[src/rtl/icache_refill_unit_pkg.sv]
// Shared fetch-side definitions for the I-cache refill path: widths, derived
// block geometry and the refill FSM state encoding.
package icache_refill_unit_pkg;

   localparam int SIZE_PC     = 32;
   localparam int CACHE_WIDTH = 256;
   localparam int MEM_WIDTH   = 64;
   localparam int BEATS       = CACHE_WIDTH / MEM_WIDTH;
   localparam int BLK_OFF     = $clog2(CACHE_WIDTH / 8);
   localparam int CNT_W       = $clog2(BEATS);

   // Clears the byte-offset bits so any PC inside a block maps to its base.
   localparam logic [SIZE_PC-1:0] BLK_MASK = {{(SIZE_PC-BLK_OFF){1'b1}}, {BLK_OFF{1'b0}}};

   typedef enum logic [2:0] {
      IDLE  = 3'd0,
      REQ   = 3'd1,
      FILL  = 3'd2,
      WRITE = 3'd3,
      HOLD  = 3'd4
   } refill_state_e;

endpackage

[src/rtl/icache_refill_unit_if.sv]
// Miss, I-cache write-back and memory burst signals of the refill unit.
// master = refill unit, slave = fetch stage / memory side.
interface icache_refill_unit_if;
   import icache_refill_unit_pkg::*;

   logic                   miss_i;
   logic [SIZE_PC-1:0]     missAddr_i;
   logic                   wrEnable_o;
   logic [SIZE_PC-1:0]     wrAddr_o;
   logic [CACHE_WIDTH-1:0] instBlock_o;
   logic                   memReq_o;
   logic [SIZE_PC-1:0]     memAddr_o;
   logic                   memGnt_i;
   logic                   memValid_i;
   logic [MEM_WIDTH-1:0]   memData_i;

   modport master (
      input  miss_i, missAddr_i, memGnt_i, memValid_i, memData_i,
      output wrEnable_o, wrAddr_o, instBlock_o, memReq_o, memAddr_o
   );

   modport slave (
      output miss_i, missAddr_i, memGnt_i, memValid_i, memData_i,
      input  wrEnable_o, wrAddr_o, instBlock_o, memReq_o, memAddr_o
   );

endinterface

[src/rtl/icache_refill_unit_refill_beat_buffer.sv]
// Assembly register for one cache block; exposes the block as it will look
// once the current beat lands, plus a flag for the final beat.
module refill_beat_buffer
   import icache_refill_unit_pkg::*;
(
   input  logic                   clk,
   input  logic                   reset,
   input  logic                   i_wr,
   input  logic [CNT_W-1:0]       i_slot,
   input  logic [MEM_WIDTH-1:0]   i_data,
   output logic [CACHE_WIDTH-1:0] o_block_next,
   output logic                   o_done
);

   logic [BEATS-1:0][MEM_WIDTH-1:0] r_beats;
   logic [BEATS-1:0][MEM_WIDTH-1:0] w_next;

   // NOTE: the buffer is cleared on reset because its contents become a visible
   // output; a pure datapath store would normally be left unreset.
   always_ff @(posedge clk) begin
      if (!reset) begin
         r_beats <= '0;
      end else if (i_wr) begin
         r_beats[i_slot] <= i_data;
      end
   end

   // NOTE: w_next gets a full default before the slice update, so no latch forms.
   always_comb begin
      w_next         = r_beats;
      w_next[i_slot] = i_data;
   end

   assign o_block_next = w_next;
   assign o_done       = i_wr && (i_slot == CNT_W'(BEATS - 1));

endmodule

[src/rtl/icache_refill_unit.sv]
// L1 I-cache refill engine: one burst read per miss, beats assembled into a
// block, then a single-cycle write back into the cache.
module icache_refill_unit
   import icache_refill_unit_pkg::*;
(
   input  logic                 clk,
   input  logic                 reset,
   icache_refill_unit_if.master bus,
   output logic                 busy_o,
   output logic [31:0]          refillCount_o
);

   refill_state_e          r_state;
   logic [SIZE_PC-1:0]     r_blk_addr;
   logic [CNT_W-1:0]       r_cnt;
   logic                   r_mem_req;
   logic                   r_wr_en;
   logic [SIZE_PC-1:0]     r_wr_addr;
   logic [CACHE_WIDTH-1:0] r_inst_block;
   logic [31:0]            r_refill_count;

   logic                   w_beat_wr;
   logic                   w_done;
   logic [CACHE_WIDTH-1:0] w_block_next;

   assign w_beat_wr = (r_state == FILL) && bus.memValid_i;

   refill_beat_buffer u_buf (
      .clk          (clk),
      .reset        (reset),
      .i_wr         (w_beat_wr),
      .i_slot       (r_cnt),
      .i_data       (bus.memData_i),
      .o_block_next (w_block_next),
      .o_done       (w_done)
   );

   // NOTE: all state updates use <= so every register samples pre-edge values.
   always_ff @(posedge clk) begin
      if (!reset) begin
         r_state        <= IDLE;
         r_blk_addr     <= '0;
         r_cnt          <= '0;
         r_mem_req      <= 1'b0;
         r_wr_en        <= 1'b0;
         r_wr_addr      <= '0;
         r_inst_block   <= '0;
         r_refill_count <= '0;
      end else begin
         r_wr_en <= 1'b0;
         case (r_state)
            IDLE: begin
               if (bus.miss_i) begin
                  r_blk_addr <= bus.missAddr_i & BLK_MASK;
                  r_mem_req  <= 1'b1;
                  r_state    <= REQ;
               end
            end
            REQ: begin
               if (bus.memGnt_i) begin
                  r_mem_req <= 1'b0;
                  r_cnt     <= '0;
                  r_state   <= FILL;
               end
            end
            FILL: begin
               if (w_beat_wr) begin
                  r_cnt <= r_cnt + CNT_W'(1);
                  if (w_done) begin
                     // Output registers are loaded here so they are valid during WRITE.
                     r_wr_en      <= 1'b1;
                     r_wr_addr    <= r_blk_addr;
                     r_inst_block <= w_block_next;
                     r_state      <= WRITE;
                  end
               end
            end
            WRITE: begin
               if (r_refill_count != '1) begin
                  r_refill_count <= r_refill_count + 32'd1;
               end
               r_state <= HOLD;
            end
            HOLD:    r_state <= IDLE;
            default: r_state <= IDLE;
         endcase
      end
   end

   assign bus.memReq_o    = r_mem_req;
   assign bus.memAddr_o   = r_blk_addr;
   assign bus.wrEnable_o  = r_wr_en;
   assign bus.wrAddr_o    = r_wr_addr;
   assign bus.instBlock_o = r_inst_block;
   assign busy_o          = (r_state != IDLE);
   assign refillCount_o   = r_refill_count;

endmodule

[src/flat_wrapper.sv]
// flat-port wrapper written by rule: the top's interface ports become plain ports
module icache_refill_unit_flat import icache_refill_unit_pkg::*;
  (clk, reset, busy_o, refillCount_o, bus_miss_i, bus_missAddr_i, bus_memGnt_i, bus_memValid_i, bus_memData_i, bus_wrEnable_o, bus_wrAddr_o, bus_instBlock_o, bus_memReq_o, bus_memAddr_o);
  icache_refill_unit_if bus_i ();
  input  logic clk;
  input  logic reset;
  output logic busy_o;
  output logic [31:0] refillCount_o;
  input wire logic [$bits(bus_i.miss_i)-1:0] bus_miss_i;
  input wire logic [$bits(bus_i.missAddr_i)-1:0] bus_missAddr_i;
  input wire logic [$bits(bus_i.memGnt_i)-1:0] bus_memGnt_i;
  input wire logic [$bits(bus_i.memValid_i)-1:0] bus_memValid_i;
  input wire logic [$bits(bus_i.memData_i)-1:0] bus_memData_i;
  output wire logic [$bits(bus_i.wrEnable_o)-1:0] bus_wrEnable_o;
  output wire logic [$bits(bus_i.wrAddr_o)-1:0] bus_wrAddr_o;
  output wire logic [$bits(bus_i.instBlock_o)-1:0] bus_instBlock_o;
  output wire logic [$bits(bus_i.memReq_o)-1:0] bus_memReq_o;
  output wire logic [$bits(bus_i.memAddr_o)-1:0] bus_memAddr_o;
  assign bus_i.miss_i = bus_miss_i;
  assign bus_i.missAddr_i = bus_missAddr_i;
  assign bus_i.memGnt_i = bus_memGnt_i;
  assign bus_i.memValid_i = bus_memValid_i;
  assign bus_i.memData_i = bus_memData_i;
  assign bus_wrEnable_o = bus_i.wrEnable_o;
  assign bus_wrAddr_o = bus_i.wrAddr_o;
  assign bus_instBlock_o = bus_i.instBlock_o;
  assign bus_memReq_o = bus_i.memReq_o;
  assign bus_memAddr_o = bus_i.memAddr_o;
  icache_refill_unit u_core (.clk(clk), .reset(reset), .bus(bus_i), .busy_o(busy_o), .refillCount_o(refillCount_o));
endmodule
[config.mk]
export PLATFORM = ihp-sg13g2
export DESIGN_NAME = icache_refill_unit_flat
export DESIGN_NICKNAME = d
export VERILOG_FILES = /design/src/rtl/icache_refill_unit_pkg.sv /design/src/rtl/icache_refill_unit_if.sv /design/src/rtl/icache_refill_unit_refill_beat_buffer.sv /design/src/rtl/icache_refill_unit.sv /design/src/flat_wrapper.sv
export SDC_FILE = /design/constraint.sdc
export NUM_CORES = 1
export LEC_CHECK = 0
export BUFFER_PORTS_ARGS = -buffer_cell sg13g2_buf_2
export CORE_MARGIN = 20
export CORE_UTILIZATION = 35
export DETAILED_ROUTE_END_ITERATION = 10
export HOLD_SLACK_MARGIN = 0.06
export PLACE_DENSITY = 0.57
export SKIP_LAST_GASP = 1
export SYNTH_ARGS = -nofsm -noshare
export SYNTH_HDL_FRONTEND = slang
export SYNTH_SLANG_ARGS = --single-unit
[constraint.sdc]
create_clock -name clk -period 1.7 [get_ports clk]
set_input_delay 0.34 -clock clk [delete_from_list [all_inputs] [get_ports clk]]
set_output_delay 0.34 -clock clk [all_outputs]
set_load 0.005 [all_outputs]
After elaboration in Yosys (flattened, before gate mapping)
Cells that the tools add are included.
- flip-flop bits (word level): 605
- input port bits: 101
- word-level logic and storage cells: 54
- output and inout bits: 355
- magnitude comparators: 2
- reductions and logical operators: 14
- multiplexer cells: 15
- $add $sub $neg: 2
- equality and inequality tests: 9
- operator list (cell ; count):
    $bwmux 256 ; 1
    $demux 64 s2 ; 1
    $mux 64 ; 1
    $add 32x1->32 const B ; 1
    $ne 32x32->1 const B ; 1
    $mux 3 ; 4
    $pmux 3 s4 ; 1
    $reduce_and 3->1 ; 4
    $ne 2x2->1 const B ; 4
    $eq 3x2->1 const B ; 2
    $mux 2 ; 2
    $pmux 2 s2 ; 1
    $reduce_and 2->1 ; 2
    $reduce_and 4->1 ; 1
    $reduce_bool 2->1 ; 2
    $eq 3x1->1 const B ; 1
    $logic_and 1x1->1 ; 3
    $logic_not 3->1 ; 1
    $lt 2x3->1 const B ; 1
    $mux 1 ; 3
    $reduce_bool 3->1 ; 1
    $add 2x1->2 const B ; 1
    $eq 2x2->1 const B ; 1
    $ge 2x1->1 const B ; 1
    $pmux 1 s2 ; 1

Logic depth before layout (Yosys ltp)
Gate-level depths: netlist of the first run.
- depth after elaboration: 6
- gate-level depth with buffers: 10
- gate-level depth less buffers: 5

Modules after synthesis
Synthesis of the first run repeated with hierarchy kept, for this count alone.
- cells, all modules: 2615
- area total of the unflattened synthesis: 54675.1 µm²
- by module, submodules not included (module ; times used ; area an instance (µm²) ; cells each):
    icache_refill_unit ; 1 ; 28625.8 ; 1272
    refill_beat_buffer ; 1 ; 26049.3 ; 1343

Worst setup path after synthesis of the first run
No wires, ideal clock.
- path type: flip-flop to flip-flop
- from: register u_core.r_refill_count[28] (netlist: u_core.refillCount_o[28])
- to: register u_core.r_refill_count[16] (netlist: u_core.refillCount_o[16])
- period minus slack after synthesis: 1341 ps
- data required time: 1574 ps
- data arrival time: 1215 ps
- slack: 359 ps
- stages on the path, launching flop included: 11
- cell sequence: dfrbpq_1 -> buf_8 -> nand4_1 -> buf_8 -> or4_1 -> buf_4 -> o21ai_1 -> buf_2 -> buf_8 -> or3_1 -> a21oi_1
- word-level cells in the longest chain between the ends: 2
- RTL lines (element ; line ; RTL):
    from (decl) ; icache_refill_unit.sv:20 ; logic [31:0] r_refill_count;
    from (signal assigned) ; icache_refill_unit.sv:80 ; r_refill_count <= r_refill_count + 32'd1;
    $ne 32x32->1 ; icache_refill_unit.sv:79 ; if (r_refill_count != '1) begin
    $reduce_and 2->1 (no source line) ; n/a ;
No other way between the ends.
A chain may end at the register's enable or synchronous reset.

Worst setup path in the final report of the first run
- from: register u_core.r_state[1]
- to: register u_core.r_wr_addr[18] (netlist: u_core.bus.wrAddr_o[18])
- word-level cells in the longest chain between the ends: 4
- RTL lines (element ; line ; RTL):
    from (decl) ; icache_refill_unit.sv:13 ; refill_state_e r_state;
    from (signal assigned) ; icache_refill_unit.sv:41 ; r_state <= IDLE;
    from (signal assigned) ; icache_refill_unit.sv:56 ; r_state <= REQ;
    from (signal assigned) ; icache_refill_unit.sv:63 ; r_state <= FILL;
    $eq 3x2->1 * ; icache_refill_unit.sv:26, icache_refill_unit.sv:51 ;
    $logic_and 1x1->1 ; icache_refill_unit.sv:26 ; assign w_beat_wr = (r_state == FILL) && bus.memValid_i;
    $logic_and 1x1->1 ; icache_refill_unit_refill_beat_buffer.sv:35 ; assign o_done = i_wr && (i_slot == CNT_W'(BEATS - 1));
    $reduce_and 3->1 (no source line) * ; n/a ;
    to (signal assigned) ; icache_refill_unit.sv:72 ; r_wr_addr <= r_blk_addr;
    to (decl) ; icache_refill_unit.sv:18 ; logic [SIZE_PC-1:0] r_wr_addr;
Mark *: on every way between the ends. The rest lies on a longest branch, timed or not.

==> qor.yml, run 1 <==
cts_root_buf: "buf_16"
overflow: 0
drt-total-wl_um: 96600
gp_congestion: 0.582
fp.dieH_um: 391
status: "finished with violations"
maxCapViolCount: 0
worst_setup_hold_path_clk_slew_ns: 0.02
syn_avg_cell_area_um2: 17.7
final_core_util: 0.462
drc: 0
worstMarginPinSlew_ns: 0.420
diodes: 0
grt_max_degree: 17
grt_pass1_vias: 19840
start_kind: "register"
yosys_warnings: 1
pin_count: 456
grt_use_metal3: 0.143
grt_pass1_wl_um: 145000
relSlewSlack: 0.833
required_ns: 1.90
cts_setup_buffers: 0
leakage_nw: 4390
start_util: 0.353
clockBufferDepth: 3
crit_fanout: 8
startpoint: "u_core.r_state[1]$_SDFFE_PN0P_"
cts_tree: "done"
setup_tns_ns: 0
grt_usage: 0.0816
cp.arrival_ns: 1.75
io_buffers: 440
tapCellCount: 0
r2r_start: "u_core.r_state[1]$_SDFFE_PN0P_"
core-area_mm2: 0.122
drt_iter0_drc: 750
p_per_area_mw_per_mm2: 541
r2r_slack_ns: 0.16
htree_num_levels: 4
cts_made_buffers: 85
drv_fanout: 1
use_metal2: 0.186
via_per_inst: 5.09
clkSinkCount: 541
cts-hold-fix-buffers: 0
rsz0062_at_grt: "false"
num_rows: 92
synth_seq_cells: 541
drt_first_pass_iters: 4
finClkSkew_ns: 0.00987
synth-seq-area-share: 0.616
cts_resized: 0
dieArea_mm2: 0.153
place_inst: 3523
synth.cell_area_mm2: 0.0430
total_power_mw: 30.5
ant_nets: 0
worstSkewPairLatency_ns: 0.34
fin_crit_sh: 0.907
n_fill_cell: 7264
critPathCaptureType: "register"
antenna_found_initial: 0
drv_slew: 0
synthCells: 2429
setup_violations: 0
final_nets: 3711
area_growth_pct: 30.9
ir_worst_vdd_uv: 10000
die_w_um: 391
grtUsagemetal4: 0.000984
fin_crit_ns: 1.54
crit_type: "register to register"
violations: "fanout limit"
fin_cells: 3621
netlist-cell-type-count: 36
vias: 18447
max_clock_freq_ghz: 0.648
grt.busiest_layer: "Metal2"
layout-drive-gt1-share: 0.179
hpwl_um: 76600
finalHoldViolCount: 0
holdCritPathClass: "input port to register"
routedWlPerCell_um: 26.7
holdCritStartpoint: "bus_memData_i[8]"
critical path, cell delays in order (launching register included):
cell      delay (ns)
dfrbpq_1        0.25
nand2_2         0.13
nor3_2          0.15
nand3_1         0.26
buf_4           0.18
buf_2           0.14
buf_1           0.17
nand2_1         0.07
a21oi_1         0.06
where the power goes:
group          switching (mW)  internal [mW]
Clock                    4.05           8.32
Combinational           0.462          0.265
Sequential             0.0388           17.4
metrics by stage:
step	cell area, µm²	setup slack, ns	hold slack, ns
5_1_grt	56300	0.00265	0.126
6_report	56300	0.158	0.203
2_1_floorplan	47000	0.359	0.269
3_5_place_dp	51900	0.00259	0.281
3_3_place_gp	51900	0.0303	0.280
4_1_cts	56300	0.127	0.117
final timing paths:
kind	to	cells after the start
worst max-delay path	u_core.bus.wrAddr_o[18]$_SDFFE_PN0P_	8
worst min-delay path	u_core.u_buf.r_beats[8]$_SDFFE_PN0P_	3
worst max register to register	u_core.bus.wrAddr_o[18]$_SDFFE_PN0P_	8
worst min register to register	u_core.bus.instBlock_o[182]$_SDFFE_PN0P_	2
registers in the layout, indices dropped and copies added, names as in the netlist:
| signal | count |
|---|---|
| u_core.bus.wrEnable_o | 1 |
| u_core.r_state | 3 |
| u_core.refillCount_o | 32 |
| u_core.bus.instBlock_o | 256 |
| u_core.bus.wrAddr_o | 27 |
| u_core.bus.memReq_o | 1 |
| u_core.bus.memAddr_o | 27 |
| u_core.u_buf.r_beats | 192 |
| u_core.r_cnt | 2 |
logic make-up after synthesis:
group	after synthesis	synth area share
buf+inv	232	0.0531
other cells	2	0.000337
mux	32	0.0135
simple gates	1095	0.205
xor+xnor	7	0.00236
flops	541	0.616
compound gates	520	0.110
cell type report:
type | instances | area [µm²] | area share
sequential | 541 | 26500 | 0.471
multi-input combinational | 1654 | 14200 | 0.253
timing repair buffer | 763 | 7100 | 0.126
clock buffer | 98 | 4420 | 0.0785
tie | 551 | 4000 | 0.0710
inverter | 14 | 76.2 | 0.00135
layout by cell type, fill, tap and decap left out, drive strengths merged:
cell type / synthesis / layout
nor4: 11 / 11
tiehi: 1 / 541
nand4: 5 / 5
nand3b: 3 / 3
and2: 99 / 99
a21oi: 498 / 498
nand2: 645 / 645
and3: 2 / 2
a221oi: 2 / 2
o21ai: 19 / 19
inv: 14 / 14
mux2: 32 / 32
nand3: 8 / 8
buf: 218 / 861
and4: 6 / 6
nand2b: 195 / 195
or3: 12 / 12
tielo: 1 / 10
a22oi: 1 / 1
or2: 3 / 3
nor2b: 4 / 4
nor2: 88 / 88
dfrbpq: 541 / 541
xnor2: 7 / 7
nor3: 13 / 13
or4: 1 / 1
Yosys cell counts:
master,instances,area [µm²]
nand3_1,8,72.6
a21oi_2,1,14.5
xnor2_1,7,102
a221oi_1,2,29.0
and2_1,99,898
and4_1,6,87.1
nor4_1,9,98.0
or2_2,2,21.8
buf_2,100,907
o21ai_1,19,172
tielo,1,7.26
dfrbpq_1,541,26500
a21oi_1,497,4510
nor2_1,88,639
mux2_1,32,581
nand2_2,2,21.8
nor3_1,9,81.6
buf_8,15,354
a22oi_1,1,10.8
buf_16,1,45.4
or3_1,12,152
nor2b_2,1,12.7
nand2b_1,195,1770
or2_1,1,9.07
nand3b_1,3,38.1
or4_1,1,14.5
nor4_2,2,43.5
buf_1,80,581
inv_1,14,76.2
and3_1,2,25.4
nor2b_1,3,27.2
tiehi,1,7.26
nor3_2,4,65.3
buf_4,22,319
nand2_1,643,4670
nand4_1,5,54.4
layer usage:
layer   wire (µm)  vias up
Metal3      46500      115
Metal4        913        0
Metal1          -    10160
Metal2      49100     8172
Metal5          0        -
Power figures use the tool's default switching activity.
==> run 2: changes to the inputs <==
==> constraint.sdc (replaced) <==
create_clock -name clk -period 1.45 [get_ports clk]
set_input_delay 0.29 -clock clk [delete_from_list [all_inputs] [get_ports clk]]
set_output_delay 0.29 -clock clk [all_outputs]
set_load 0.005 [all_outputs]
==> run 2 against run 1 <==
Against the previous run:
- the flow still finishes with violations (fanout limit)
- critical endpoint is now u_core.refillCount_o[29]$_SDFFE_PN0P_
- critical path type unchanged
- cell count is 1.0% higher
- count of clock-buffer cells in the layout stayed put
- non-clock buffer count is 38 higher
- highest routed layer unchanged
- hold slack worse by 0.052 ns
==> qor.yml, run 2 (synthesis results as in run 1) <==
grt_usage: 0.0817  # +0.000146
cp_slowest_cell: "nand4_1"
fin_cells: 3659  # +1.0%
worstMarginPinSlew_ns: 0.216  # -0.203 ns
timing.critical_path.cells: "and4_1 -> nand4_1 -> buf_8 -> buf_4 -> nor3_2 -> nand3_1 -> a221oi_1"
core-area_mm2: 0.122  # unchanged
r2r_start: "u_core.refillCount_o[14]$_SDFFE_PN0P_"
antenna_found_initial: 0  # unchanged
worst_setup_hold_path_clk_slew_ns: 0.02  # about the same
diodes: 0  # unchanged
wl_metal2_um: 49100  # about the same
via_per_inst: 5.05  # -0.88%
layout_common_cells: "nand2_1 (643), tiehi (541), dfrbpq_1 (537)"
holdPathStages: 3  # unchanged
place_inst: 3550  # +0.77%
drt_iter0_drc: 682  # -9.1%
slowest_delay_ns: 0.20  # -0.06 ns
cts_root_buf: "buf_16"
drt_first_pass_iters: 5  # +1
cts_tree: "done"
routedWlPerCell_um: 26.4  # -1.0%
finClkSkew_ns: 0.0129  # +0.00300 ns
htree_num_levels: 4  # unchanged
wl_metal3_um: 46900  # +0.72%
wl_metal4_um: 623  # -32%
r2r-end: "u_core.refillCount_o[29]$_SDFFE_PN0P_"
leakage_nw: 4350  # -0.77%
clkSinkCount: 541  # unchanged
overflow: 0  # unchanged
cts_made_buffers: 85  # unchanged
critPathCaptureType: "register"
drt-total-wl_um: 96600  # about the same
status: "finished with violations"
total_power_mw: 35.7  # +17%
holdCritPathClass: "input port to register"
finalHoldViolCount: 0  # unchanged
drv_fanout: 1  # unchanged
dieArea_mm2: 0.153  # unchanged
grt_pass1_vias: 20055  # +1.1%
largest_reg_flops: 256  # unchanged
vias: 18476  # +0.16%
crit_type: "register to register"
violations: "fanout limit"
layout-drive-gt1-share: 0.194  # +0.0151
io_buffers: 440  # unchanged
num_rows: 92  # unchanged
pin_count: 456  # unchanged
grt_pass1_wl_um: 146000  # +0.26%
cts-hold-fix-buffers: 0  # unchanged
final_common_cell: "nand2_1"
grt_max_degree: 17  # unchanged
tapCellCount: 0  # unchanged
hpwl_um: 77000  # +0.51%
clockBufferDepth: 3  # unchanged
p_per_area_mw_per_mm2: 624  # +15%
die_w_um: 391  # unchanged
start_util: 0.353  # unchanged
start_kind: "register"
finalWorstSetupSlack_ns: 0.0886  # -0.0692 ns
final_nets: 3749  # +1.0%
crit_fanout: 7  # -1
area_growth_pct: 33.0
required_ns: 1.64  # -0.26 ns
pre_cts_ws_ns: -0.309  # -0.311 ns
fin_crit_sh: 0.939  # +0.0317
relSlewSlack: 0.914  # +0.0810
worstSkewPairLatency_ns: 0.34  # about the same
ir_worst_vdd_uv: 10800  # +7.1%
cp.arrival_ns: 1.55  # -0.20 ns
setup_violations: 0  # unchanged
hold_end: "u_core.u_buf.r_beats[162]$_SDFFE_PN0P_"
drc: 0  # unchanged
fp.dieH_um: 391  # unchanged
max_clock_freq_ghz: 0.735  # +13%
maxCapViolCount: 0  # unchanged
ant_nets: 0  # unchanged
r2r_slack_ns: 0.09  # -0.07 ns
fin_crit_ns: 1.36  # -0.181 ns
drv_slew: 0  # unchanged
holdCritStartpoint: "bus_memData_i[34]"
reg2regPathDepth: 7  # -1
gp_congestion: 0.583  # +0.21%
## run 2: cell count changes in the layout (fill, tap and decap cells not counted)
cell	change
buf_1	-20
dfrbpq_2	+4
buf_2	+11
buf_16	+2
buf_8	+21
dfrbpq_1	-4
buf_4	+24
## run 2: repair_timing
item | CTS | global route
endpoints found under the setup margin | 15 | 26
pin swaps | 2 | 6
gates cloned | 0 | 0
setup buffers | 1 | 11
resized for setup | 4 | 12
## run 2: how the worst max path moves through the flow
stage | startpoint | endpoint | slack [ns] | cells past startpoint
after floorplan | u_core.refillCount_o[28]$_SDFFE_PN0P_ | u_core.refillCount_o[16]$_SDFFE_PN0P_ | 0.11 | 10
after global placement | bus_memValid_i | u_core.bus.wrAddr_o[29]$_SDFFE_PN0P_ | -0.15 | 9
after detailed placement | bus_memValid_i | u_core.bus.instBlock_o[45]$_SDFFE_PN0P_ | -0.31 | 10
after CTS | u_core.refillCount_o[17]$_SDFFE_PN0P_ | u_core.refillCount_o[1]$_SDFFE_PN0P_ | 0.006 | 6
after global routing | u_core.refillCount_o[14]$_SDFFE_PN0P_ | u_core.refillCount_o[8]$_SDFFE_PN0P_ | -0.004 | 8
final | u_core.refillCount_o[14]$_SDFFE_PN0P_ | u_core.refillCount_o[29]$_SDFFE_PN0P_ | 0.09 | 7
## run 2: layout make-up
class                   instances  area [µm²]
multi-input cells            1654       14200
inverters                      14        76.2
flip-flops and latches        541       26500
repair buffers                801        7990
tie cells                     551        4000
fillers                      7213       64600
clock buffers                  98        4420
## run 2: through the flow
step	TNS, ns	cell area [µm²]	hold WS [ns]	utilization
after floorplan	0	47000	0.269	-
after global placement	-16.62	52600	0.277	0.432
after detailed placement	-12.10	52600	0.279	0.432
after CTS	0	57100	0.0810	0.468
after global routing	-0.00845	57200	0.0656	0.470
final	0	57200	0.151	0.470
## run 2: routing by layer
| layer | share of wire | global-route usage | up-vias |
|---|---|---|---|
| Metal1 | - | - | 10252 |
| Metal2 | 0.51 | 0.185 | 8124 |
| Metal3 | 0.49 | 0.145 | 100 |
| Metal4 | 0.0065 | 0.000219 | 0 |
| Metal5 | 0 | 0 | - |
## run 2: where the power goes
group | internal, mW | total, mW | switching, mW
clock | 9.75 | 14.5 | 4.73
combinational | 0.307 | 0.850 | 0.543
sequential | 20.3 | 20.4 | 0.0459
total | 30.4 | 35.7 | 5.31
## run 2: critical path, delay by kind of cell, from the launching register on
kind,cells,cell delay (ns)
buffers and inverters,2,0.23
AO/OA/AOI/OAI,1,0.15
flip-flops,1,0.19
AND/OR/NAND/NOR,4,0.64
==> run 3: changes to the inputs <==
--- a/config.mk
+++ b/config.mk
@@ -7,10 +7,10 @@
 export LEC_CHECK = 0
 export BUFFER_PORTS_ARGS = -buffer_cell sg13g2_buf_2
 export CORE_MARGIN = 20
-export CORE_UTILIZATION = 35
+export CORE_UTILIZATION = 40
 export DETAILED_ROUTE_END_ITERATION = 10
 export HOLD_SLACK_MARGIN = 0.06
-export PLACE_DENSITY = 0.57
+export PLACE_DENSITY = 0.66
 export SKIP_LAST_GASP = 1
 export SYNTH_ARGS = -nofsm -noshare
 export SYNTH_HDL_FRONTEND = slang
==> constraint.sdc (replaced) <==
create_clock -name clk -period 1.1 [get_ports clk]
set_input_delay 0.22 -clock clk [delete_from_list [all_inputs] [get_ports clk]]
set_output_delay 0.22 -clock clk [all_outputs]
set_load 0.005 [all_outputs]
==> run 3 against run 2 <==
Against the previous run:
- cell count increased by 4.8%
- final area up 21%
- hold slack lost 0.042 ns
- critical path type unchanged
- the run ends with fanout limit, setup timing unresolved
- global-route usage rose by 1.7 points
==> qor.yml, run 3 (synthesis results as in run 1) <==
grtUsagemetal4: 0.000403  # +0.000184
layout-drive-gt1-share: 0.437  # +0.243
clockBufferDepth: 3  # unchanged
clkSinkCount: 541  # unchanged
max_clock_freq_ghz: 0.799  # +8.7%
p_per_area_mw_per_mm2: 687  # +10%
rsz0062_at_grt: "true"
grt_use_metal3: 0.162  # +0.0166
cts_made_buffers: 85  # unchanged
finClkSkew_ns: 0.0119  # -0.000953 ns
tapCellCount: 0  # unchanged
num_rows: 86  # -6.5%
drt_first_pass_iters: 5  # unchanged
finalHoldViolCount: 0  # unchanged
violations: "fanout limit, setup timing"
drc: 0  # unchanged
relSlewSlack: 0.891  # -0.0228
critPathCaptureType: "register"
final_core_util: 0.649  # +0.179
largest_reg_flops: 256  # unchanged
drt_iter0_drc: 949  # +39%
cp.arrival_ns: 1.47  # -0.08 ns
worst_setup_hold_path_clk_slew_ns: 0.03  # about the same
grt_pass1_vias: 20932  # +4.4%
crit_fanout: 7  # unchanged
fp.dieH_um: 368  # -5.8%
place_inst: 3613  # +1.8%
worstSkewPairLatency_ns: 0.34  # about the same
hpwl_um: 76900  # -0.13%
start_util: 0.404  # +0.0512
grt_max_degree: 17  # unchanged
required_ns: 1.32  # -0.32 ns
area_growth_pct: 60.6
die_w_um: 368  # -5.8%
routedWlPerCell_um: 28.1  # +6.5%
postLayoutCellArea_mm2: 0.0691  # +21%
cts_tree: "done"
timing.hold.ws_ns: 0.110  # -0.0417 ns
status: "finished with violations"
cts_root_buf: "buf_16"
drt-total-wl_um: 108000  # +12%
use_metal2: 0.238  # +0.0534
maxCapViolCount: 0  # unchanged
antenna_found_initial: 0  # unchanged
crit_type: "register to register"
start_kind: "register"
worstMarginPinSlew_ns: 0.273  # +0.0570 ns
fin_crit_ns: 1.25  # -0.109 ns
final_common_cell: "tiehi"
via_per_inst: 5.21  # +3.1%
leakage_nw: 3020  # -31%
io_buffers: 440  # unchanged
vias: 19959  # +8.0%
grt.busiest_layer: "Metal2"
gp_congestion: 0.591  # +1.4%
holdCritPathClass: "input port to register"
fin_crit_sh: 1.14  # +0.200
drv_slew: 0  # unchanged
multi_input_comb_area_mm2: 0.0179  # +25%
htree_num_levels: 4  # unchanged
setup_violations: 531  # +531
setup_tns_ns: -46.95  # -46.95 ns
overflow: 0  # unchanged
final_nets: 3923  # +4.6%
grt_pass1_wl_um: 156000  # +7.3%
grt_usage: 0.0983  # +0.0166
core-area_mm2: 0.106  # -13%
ir_worst_vdd_uv: 21700  # +100%
layout_common_cells: "tiehi (541), dfrbpq_1 (533), buf_2 (492)"
diodes: 0  # unchanged
finalWorstSetupSlack_ns: -0.152  # -0.241 ns
drv_fanout: 1  # unchanged
fin_cells: 3833  # +4.8%
pin_count: 456  # unchanged
n_fill_cell: 4814  # -33%
place_area_mm2: 0.0538  # +2.3%
ant_nets: 0  # unchanged
dieArea_mm2: 0.135  # -11%
final-seq-area_mm2: 0.0265  # about the same
## run 3: cell types whose count changed in the layout (fill, tap and decap cells not counted), sizes merged
cell / previous run / this run
buf: 899 / 1022
dlygate4sd3: 0 / 51
## run 3: metrics by stage
stage / setup slack (ns) / total power, mW
after floorplan: -0.200 / 27.7
after global placement: -0.306 / 28.2
after detailed placement: -0.631 / 28.2
after CTS: -0.145 / 47.4
after global routing: -0.273 / 48.5
final: -0.152 / 47.5
## run 3: layer usage
metal	wire (µm)	part of all wire	vias to the layer above
Metal4	1600	0.015	4
Metal5	11	0.00010	-
Metal1	-	-	10628
Metal3	47700	0.44	258
Metal2	58500	0.54	9069
## run 3: cell type report
cell class / count / area share
Sequential cell: 541 / 0.384
Timing Repair Buffer: 975 / 0.235
Tie cell: 551 / 0.0579
Inverter: 14 / 0.00110
Multi-Input combinational cell: 1654 / 0.258
Clock buffer: 98 / 0.0640
## run 3: final timing paths
kind,startpoint,end,slack (ns),depth (start not counted)
worst max register to register,u_core.r_state[1]$_SDFFE_PN0P_,u_core.u_buf.r_beats[190]$_SDFFE_PN0P_,-0.15,10
worst min-delay path,bus_memData_i[63],u_core.u_buf.r_beats[63]$_SDFFE_PN0P_,0.11,3
worst min register to register,u_core.bus.instBlock_o[191]$_SDFFE_PN0P_,u_core.bus.instBlock_o[191]$_SDFFE_PN0P_,0.29,2
worst max-delay path,u_core.r_state[1]$_SDFFE_PN0P_,u_core.u_buf.r_beats[190]$_SDFFE_PN0P_,-0.15,10
## run 3: timing repair
action | CTS | global route
setup endpoints to repair | 502 | 533
hold endpoints to repair | 112 | 5
pin swaps | 321 | 132
resized for setup | 799 | 452
gates cloned | 0 | 0
hold buffers | 48 | 3
setup buffers | 46 | 34
## run 3: worst max-delay path, stage by stage, from the launching register on
cell,delay [ns]
dfrbpq_2,0.19
nand2_2,0.09
buf_8,0.10
nor3_2,0.09
and3_2,0.19
buf_8,0.09
buf_16,0.08
buf_2,0.09
buf_16,0.07
nand2b_1,0.07
a21oi_2,0.05
## run 3: power breakdown
part           switching (mW)  internal (mW)
sequential             0.0617           26.8
combinational           0.878          0.665
clock                    6.21           12.9
